`src/rtl/rv_ctrl_pkg.sv`:
```
// Shared opcode and ALUop definitions for the RV32 control decoders.
// Pure definitions: no latency and no flow control.
package rv_ctrl_pkg;

  localparam logic [6:0] OP_STORE  = 7'b0100011;
  localparam logic [6:0] OP_RTYPE  = 7'b0110011;
  localparam logic [6:0] OP_ITYPE  = 7'b0010011;
  localparam logic [6:0] OP_LOAD   = 7'b0000011;
  localparam logic [6:0] OP_JAL    = 7'b1101111;
  localparam logic [6:0] OP_BRANCH = 7'b1100011;

  localparam logic [1:0] ALUOP_ADD   = 2'b00;
  localparam logic [1:0] ALUOP_SUB   = 2'b01;
  localparam logic [1:0] ALUOP_FUNCT = 2'b10;

  typedef struct packed {
    logic is_stype;
    logic is_rtype;
    logic is_itype;
    logic is_lw;
    logic is_jump;
    logic is_branch;
    logic is_illegal;
  } type_t;

  typedef struct packed {
    type_t      ty;
    logic       reg_write;
    logic       alu_src;
    logic       mem_read;
    logic       mem_write;
    logic       mem2reg;
    logic [1:0] alu_op;
  } ctrl_t;

endpackage

```
`src/rtl/rv_opcode_classify.sv`:
```
// Opcode to one-hot instruction-type flags plus illegal flag.
// Combinational, zero latency; no flow control.
module rv_opcode_classify
  import rv_ctrl_pkg::*;
(
  input  logic [6:0] opcode,
  output type_t      o_type
);

  always_comb begin
    o_type            = '0;
    o_type.is_stype   = (opcode == OP_STORE);
    o_type.is_rtype   = (opcode == OP_RTYPE);
    o_type.is_itype   = (opcode == OP_ITYPE);
    o_type.is_lw      = (opcode == OP_LOAD);
    o_type.is_jump    = (opcode == OP_JAL);
    o_type.is_branch  = (opcode == OP_BRANCH);
    o_type.is_illegal = ~(o_type.is_stype | o_type.is_rtype | o_type.is_itype |
                          o_type.is_lw | o_type.is_jump | o_type.is_branch);
  end

endmodule

```
`src/rtl/rv_ctrl_decode.sv`:
```
// Main control decoder: opcode -> type flags, datapath strobes and ALUop.
// Latency 0 (REGISTERED=0) or 1 cycle (REGISTERED=1); no backpressure.
module rv_ctrl_decode
  import rv_ctrl_pkg::*;
#(
  parameter bit REGISTERED = 1'b0
) (
  input  logic       clk,
  input  logic       rst_n,
  input  logic [6:0] opcode,
  output logic       is_stype,
  output logic       is_rtype,
  output logic       is_itype,
  output logic       is_lw,
  output logic       is_jump,
  output logic       is_branch,
  output logic       is_illegal,
  output logic       reg_write,
  output logic       alu_src,
  output logic       mem_read,
  output logic       mem_write,
  output logic       mem2reg,
  output logic [1:0] alu_op
);

  type_t w_type;
  ctrl_t w_nxt;
  ctrl_t w_out;

  rv_opcode_classify u_classify (
    .opcode (opcode),
    .o_type (w_type)
  );

  always_comb begin
    w_nxt           = '0;
    w_nxt.ty        = w_type;
    w_nxt.reg_write = w_type.is_rtype | w_type.is_itype | w_type.is_lw | w_type.is_jump;
    w_nxt.alu_src   = w_type.is_itype | w_type.is_lw | w_type.is_stype;
    w_nxt.mem_read  = w_type.is_lw;
    w_nxt.mem_write = w_type.is_stype;
    w_nxt.mem2reg   = w_type.is_lw;
    // Illegal opcodes set neither bit, so alu_op falls back to ADD.
    w_nxt.alu_op    = {w_type.is_rtype, w_type.is_branch};
  end

  generate
    if (REGISTERED) begin : g_reg
      ctrl_t r_q;

      // Reset clears is_illegal too, so a held-in-reset stage reads as a bubble.
      always_ff @(posedge clk or negedge rst_n) begin
        if (!rst_n) begin
          r_q <= '0;
        end else begin
          r_q <= w_nxt;
        end
      end

      assign w_out = r_q;
    end else begin : g_comb
      logic w_unused;
      assign w_unused = clk | rst_n;
      assign w_out    = w_nxt;
    end
  endgenerate

  assign is_stype   = w_out.ty.is_stype;
  assign is_rtype   = w_out.ty.is_rtype;
  assign is_itype   = w_out.ty.is_itype;
  assign is_lw      = w_out.ty.is_lw;
  assign is_jump    = w_out.ty.is_jump;
  assign is_branch  = w_out.ty.is_branch;
  assign is_illegal = w_out.ty.is_illegal;
  assign reg_write  = w_out.reg_write;
  assign alu_src    = w_out.alu_src;
  assign mem_read   = w_out.mem_read;
  assign mem_write  = w_out.mem_write;
  assign mem2reg    = w_out.mem2reg;
  assign alu_op     = w_out.alu_op;

endmodule

```
`config.mk`:
```
export PLATFORM = ihp-sg13g2
export DESIGN_NAME = rv_ctrl_decode
export DESIGN_NICKNAME = d
export VERILOG_FILES = /design/src/rtl/rv_ctrl_pkg.sv /design/src/rtl/rv_opcode_classify.sv /design/src/rtl/rv_ctrl_decode.sv
export SDC_FILE = /design/constraint.sdc
export NUM_CORES = 1
export LEC_CHECK = 0
export BUFFER_PORTS_ARGS = -buffer_cell sg13g2_buf_2
export CORE_AREA = 22 22 85 88
export DETAILED_ROUTE_END_ITERATION = 8
export DIE_AREA = 0 0 107 110
export GPL_TIMING_DRIVEN = 0
export PLACE_DENSITY = 0.3
export SYNTH_ARGS = -nofsm -noshare
export SYNTH_HDL_FRONTEND = slang
export SYNTH_SLANG_ARGS = --single-unit
```
`constraint.sdc`:
```
create_clock -name vclk -period 0.8
set_input_delay 0.12 -clock vclk [all_inputs]
set_output_delay 0.12 -clock vclk [all_outputs]
set_load 0.1 [all_outputs]
```
* Yosys cells after proc, flatten, opt, wreduce, memory -nomap -nowiden
Index checks and enable logic that the tools add are counted.
Cells by class: mux-type cells 0, bitwise logic cells 11, eq/ne operators 6, shift-type cells 0, reductions and logical operators 0, add/subtract/negate cells 0, magnitude comparators 0, $mul 0, divide/modulo/power cells 0
Operators with widths (number):
- $eq A7 B6 Y1 const B | 2
- $eq A7 B7 Y1 const B | 2
- $or A1 B1 Y1 | 10
- $eq A7 B2 Y1 const B | 1
- $eq A7 B5 Y1 const B | 1
- $not A1 Y1 | 1
Storage, ports and cells: memory bits (read-only) 0, output and inout bits 14, flip-flop bits (word level) 0, memories 0, bits of input ports 9, bits in latches 0, bits in writable memories 0, logic and storage cells 17

* Longest topological paths before layout
Gate-level depths: netlist (run 1).
word-level depth 7, depth in mapped cells 4, mapped depth without buffers 3

* Hierarchy
From an unflattened synthesis (run 1), not the netlist that was laid out.
Second synthesis, totals: cell total of the unflattened synthesis 23, area, all modules 246.8 µm²
By module, submodules not included:
- rv_opcode_classify | cells an instance 16, sequential area each 0.0 µm², times used 1, area each 181.4 µm²
- rv_ctrl_decode | cells an instance 7, sequential area each 0.0 µm², times used 1, area each 65.3 µm²

* Worst setup path after synthesis (run 1)
OpenSTA, ideal clock, no wires.
kind input -> output, start input port opcode[4], end output port alu_op[0], required time 680 ps, stages 3, buffers on the path 1, slack -1411 ps, arrival 2091 ps, cell sequence nand3b_1 > nor4_1 > buf_1
Between the ends: longest elaborated chain between the ends 1
RTL lines:
- start: declaration | RTL line rv_ctrl_decode.sv:10 | input logic [6:0] opcode,
- $eq A7 B7 Y1 | RTL line rv_opcode_classify.sv:17 | o_type.is_branch = (opcode == OP_BRANCH);
- end: declaration | RTL line rv_ctrl_decode.sv:23 | output logic [1:0] alu_op
Every way passes these cells.

* Worst setup path after layout (run 1)
start input port opcode[6], end output port mem_write
Between the ends: longest elaborated chain between the ends 1
RTL lines:
- $eq A7 B6 Y1 | RTL line rv_opcode_classify.sv:12 | o_type.is_stype = (opcode == OP_STORE);
- end: declaration | RTL line rv_ctrl_decode.sv:21 | output logic mem_write,
Every way passes these cells.

==> results of run 1 <==
[final cells by class]
type	count	area share
Timing Repair Buffer	31	0.674
Buffer	5	0.108
Inverter	1	0.00497
Multi-Input combinational cell	19	0.214
[worst max-delay path by stage]
stage                     slack [ns]        end
after floorplan                -0.64  alu_op[0]
after global placement         -0.34   mem_read
after detailed placement       -0.32   mem_read
after CTS                      -0.09  mem_write
after global routing           -0.12  reg_write
final                          -0.07  mem_write
[metal layers]
layer / global-route usage / vias up
Metal1: - / 142
Metal2: 0.0359 / 104
Metal3: 0.0261 / 0
Metal4: 0 / 0
Metal5: 0 / -
[cells in the final DEF (no fill, tap or decap)]
| master | Yosys | layout |
|---|---|---|
| nor4_2 | 0 | 1 |
| nor2b_2 | 0 | 1 |
| nand2b_1 | 2 | 2 |
| buf_1 | 5 | 5 |
| nor3_1 | 3 | 1 |
| nand4_1 | 1 | 1 |
| inv_1 | 1 | 1 |
| nand2_2 | 0 | 1 |
| buf_8 | 0 | 16 |
| nor3_2 | 2 | 4 |
| buf_16 | 0 | 8 |
| buf_4 | 0 | 3 |
| a21oi_2 | 0 | 1 |
| nor2_2 | 0 | 2 |
| buf_2 | 0 | 4 |
| nand2_1 | 4 | 3 |
| nand2b_2 | 1 | 1 |
| nand3b_1 | 1 | 1 |
[power groups by stage]
stage / sequential, mW / combinational [mW] / clock, mW
after floorplan: 0 / 0.0415 / 0
after global placement: 0 / 0.0687 / 0
after detailed placement: 0 / 0.0685 / 0
after CTS: 0 / 0.114 / 0
after global routing: 0 / 0.120 / 0
[critical path, delay by kind of cell]
family	cells	cell delay (ns)
buffers and inverters	4	0.33
and+or+nand+nor	3	0.29
[repair_timing]
| item | in CTS | in global routing |
|---|---|---|
| hold endpoints to repair | 0 | 0 |
| gates resized for setup | 41 | 0 |
| setup buffers | 9 | 1 |
| setup endpoints to repair | 14 | 14 |
| pin swaps | 8 | 2 |
[cell families after synthesis]
kind of cell           after synthesis
buffers and inverters                6
AOI/OAI and AO/OA                    1
and+or+nand+nor                     18
[per-stage QoR]
step / worst slack (ns) / cells / utilization / power (mW) / TNS, ns
global placement: -0.337 / 46 / 0.136 / 0.0687 / -2.66
global route: -0.120 / 56 / 0.271 / 0.120 / -1.11
finish: -0.0665 / 56 / 0.271 / 0.114 / -0.481
detailed placement: -0.321 / 46 / 0.136 / 0.0685 / -2.54
floorplan: -0.639 / 25 / - / 0.0415 / -4.47
CTS: -0.0868 / 55 / 0.269 / 0.114 / -0.586
==> flow_summary.json, run 1 <==
{
  "status": "finished, violations left",
  "violations": "setup timing",
  "p_per_area_nw_per_um2": 104,
  "synthCells": 25,
  "setup_viol": 10,
  "seq_power_share": 0,
  "grt_max_degree": 6,
  "cp.arrival_ns": 0.75,
  "wl_metal2_um": 695,
  "first_pass_iters": 2,
  "yosysMostFrequentCell": "buf_1",
  "critical_path.startpoint": "opcode[6]",
  "fmaxAchievable_mhz": 1150,
  "synth_cell_type_count": 13,
  "antenna_found_initial": 0,
  "comb_power_uw": 113,
  "synth_compound_area_frac": 0.0394,
  "first_iter_violations": 2,
  "seq_area_frac_synth": 0,
  "n_antenna_cell": 0,
  "cp_slowest_cell": "nor3_2",
  "setup_ws_ns": -0.0665,
  "synth_xor_xnor_area_share": 0,
  "nFillCells": 285,
  "synth_comb_area_leader": "simple AND/OR/NAND/NOR gates",
  "syn_area_per_cell_um2": 9.22,
  "pg_seq_uw": 0,
  "syn_nets": 34,
  "synth_top_area_cell": "buf_1",
  "power_leader": "combinational logic",
  "hold_buffers": 0,
  "p_leak_nw": 203,
  "worst-path-max-fanout": 3,
  "design_area_um2": 1100,
  "metal4_wirelength_um": 0,
  "die_area_um2": 11800,
  "dr_wl_metal3_um": 612,
  "hold_viol": 0,
  "routedWlPerCell_um": 23.3,
  "max_slew_margin": 0.949,
  "multiInputGateArea_um2": 234,
  "core-area_um2": 4040,
  "io_pins": 23,
  "crit_chain": "buf_16 > nor3_2 > nand2b_2 > buf_1 > nor2_2 > buf_8 > buf_16",
  "dpl.hpwl_um": 1070,
  "n_sequential_cell": 0,
  "ant_nets": 0,
  "worst_slew_pin_slew_ns": 0.128,
  "place_area_um2": 548,
  "rsz0062_at_grt": "true",
  "seq_area_um2": 0,
  "ir_drop_v": 0.000489,
  "pwr-share-comb": 0.998,
  "fin_crit_sh": 1.08,
  "setup.worst_path.end_class": "output port",
  "cp_slowest_stage_delay_ns": 0.11,
  "globalplace.congestion": 0.495,
  "slew_violations": 0,
  "ys_top_cells_by_area": "buf_1 16%, nor3_2 14%, nand2_1 13%, nor3_1 12%, nand2b_1 7.9%",
  "n_tap_cell": 0,
  "viasPerCell": 4.39,
  "start_kind": "input port",
  "final.clkbuf_count": 0,
  "internal_power_uw": 66.0,
  "drv_cap": 0,
  "switching_share": 0.417,
  "path_common_cell": "buf_16",
  "drv_fanout": 0,
  "grt.total_usage": 0.0153,
  "drt_wl_total_um": 1310,
  "grt_overflow": 0,
  "critical_path_required_ns": 0.68,
  "die_x_um": 107,
  "nets": 67,
  "p_sw_uw": 47.4,
  "hold_slack_ns": 0.439,
  "critPathKind": "input port to output port",
  "hold_class": "input port to output port",
  "grt_pass1_wl_um": 2020,
  "initial_core_util": 0.0570,
  "netlist_area_um2": 230,
  "area.growth.synth_to_final_pct": 376,
  "drc_errors": 0,
  "placementRows": 17,
  "synth-simple-area-share": 0.780,
  "min_path_cells": 3,
  "top_layer_used": "Metal3",
  "io_buffer_count": 21,
  "drive_gt1_frac": 0.750,
  "muxShareOfSynthArea": 0,
  "min_delay_worst_endpoint": "is_itype",
  "die-height_um": 110,
  "synth.yosys.warnings": 0,
  "vias": 246,
  "synthTopCellsByCount": "5 x buf_1, 4 x nand2_1, 3 x nor3_1",
  "grt_pass1_vias": 298,
  "synth_top_area_share": 0.157,
  "hp-start": "opcode[5]",
  "finalCriticalPeriod_ns": 0.866
}
(Power assumes the default switching activity.)
==> run 2: changes to the inputs <==
--- a/config.mk
+++ b/config.mk
@@ -6,6 +6,8 @@
 export NUM_CORES = 1
 export LEC_CHECK = 0
 export BUFFER_PORTS_ARGS = -buffer_cell sg13g2_buf_2
+export CELL_PAD_IN_SITES_DETAIL_PLACEMENT = 1
+export CELL_PAD_IN_SITES_GLOBAL_PLACEMENT = 1
 export CORE_AREA = 22 22 85 88
 export DETAILED_ROUTE_END_ITERATION = 8
 export DIE_AREA = 0 0 107 110
==> run 2 against run 1 <==
Effect of this change:
- cell count is 1.8% higher
- critical path type unchanged
- wire length increased by 19%
- maximum frequency down 2.5%
- critical path depth unchanged
- via count increased by 4.5%
- sequential share of layout area unchanged
- the flow still finishes with violations (setup timing)
- die area did not move
- global-route usage increased by 0.24 points
- critical endpoint is now mem2reg
- final area is 2.3% higher
- non-clock buffer count is 1 higher
==> flow_summary.json, run 2 (synthesis gave the netlist of run 1 again) <==
{
  "final_common_cell": "buf_8",
  "slew_violations": 0,
  "io_pins": 23,
  "max_slew_margin": 0.925,
  "utilization": 0.278,
  "setup_ws_ns": -0.0885,
  "worst-path-max-fanout": 4,
  "p_per_area_nw_per_um2": 105,
  "die_x_um": 107,
  "finalNonFillerCells": 57,
  "start_kind": "input port",
  "die-height_um": 110,
  "place_area_um2": 548,
  "critPathKind": "input port to output port",
  "initial_core_util": 0.0570,
  "crit_buf_inv": 4,
  "core-area_um2": 4040,
  "dpl.hpwl_um": 1120,
  "hold_slack_ns": 0.440,
  "final.clkbuf_count": 0,
  "pg_seq_uw": 0,
  "power_leader": "combinational logic",
  "antenna_found_initial": 0,
  "p_leak_nw": 201,
  "cp_slowest_stage_delay_ns": 0.12,
  "critical_path_required_ns": 0.68,
  "pre_cts_slack_ns": -0.322,
  "grt_max_degree": 6,
  "grt_pass1_vias": 290,
  "ir_drop_v": 0.000385,
  "die_area_um2": 11800,
  "nets": 68,
  "cp_top_family": "buffers and inverters",
  "globalplace.congestion": 0.453,
  "placed_cells": 46,
  "comb_power_uw": 118,
  "drive_gt1_frac": 0.719,
  "grt_pass1_wl_um": 2250,
  "seq_power_share": 0,
  "internal_power_uw": 69.2,
  "rsz0062_at_grt": "true",
  "routedWlPerCell_um": 27.2,
  "viasPerCell": 4.51,
  "n_tap_cell": 0,
  "finalCriticalPeriod_ns": 0.889,
  "hold_viol": 0,
  "grt_overflow": 0,
  "drt_wl_total_um": 1550,
  "placementRows": 17,
  "fin_total_pwr_uw": 118,
  "vias": 257,
  "n_antenna_cell": 0,
  "cp.arrival_ns": 0.77,
  "pwr-share-comb": 0.999,
  "setup_viol": 13,
  "hold_buffers": 0,
  "p_sw_uw": 48.6,
  "design_area_um2": 1120,
  "first_pass_iters": 3,
  "tns_ns": -0.651,
  "setup.worst_path.end_class": "output port",
  "drv_cap": 0,
  "fin_crit_sh": 1.11,
  "drc_errors": 0,
  "area.growth.synth_to_final_pct": 387,
  "n_sequential_cell": 0,
  "ant_nets": 0,
  "nFillCells": 284,
  "status": "finished, violations left",
  "fmaxAchievable_mhz": 1130,
  "worst_slew_pin_slew_ns": 0.188,
  "cp_slowest_cell": "nor3_2",
  "grt.total_usage": 0.0177,
  "violations": "setup timing",
  "crit_chain": "buf_16 > nor3_2 > nand2b_2 > nor3_2 > buf_8 > buf_8 > buf_16",
  "seq_area_um2": 0,
  "hold_class": "input port to output port",
  "drv_fanout": 0,
  "io_buffer_count": 21,
  "mostFrequentLayoutCells": "16 x buf_8, 9 x buf_16, 7 x buf_1",
  "first_iter_violations": 17,
  "switching_share": 0.412
}
[run 2: changes by cell type in the layout (fill, tap and decap cells not counted), sizes merged]
cell  before  now
buf       36   37
[run 2: path summary, 6_finish.rpt]
path                   end  cells past startpoint  slack (ns)       from
setup / recovery   mem2reg                      7       -0.09  opcode[6]
hold / removal    is_itype                      3        0.44  opcode[5]
[run 2: per-layer routing]
metal | vias to the layer above | wire length [µm] | GRT usage
Metal4 | 0 | 0 | 0
Metal3 | 0 | 434 | 0.0175
Metal5 | - | 0 | 0
Metal1 | 145 | - | -
Metal2 | 112 | 1120 | 0.0580
[run 2: power by group through the flow]
| stage | logic [mW] | clock network, mW | registers [mW] |
|---|---|---|---|
| after floorplan | 0.0415 | 0 | 0 |
| after global placement | 0.0703 | 0 | 0 |
| after detailed placement | 0.0692 | 0 | 0 |
| after CTS | 0.113 | 0 | 0 |
| after global routing | 0.122 | 0 | 0 |
[run 2: final cells by class]
type | instances | area, µm² | area share
Timing Repair Buffer | 32 | 764 | 0.681
Multi-Input combinational cell | 19 | 234 | 0.209
Buffer | 5 | 118 | 0.105
Inverter | 1 | 5.44 | 0.00485
[run 2: what timing repair did]
item                                    4_1_cts  5_1_grt
cloned                                        0        0
pin swaps                                     6        2
gates resized for setup                      43        1
endpoints found under the setup margin       14       14
setup buffers                                 8        3
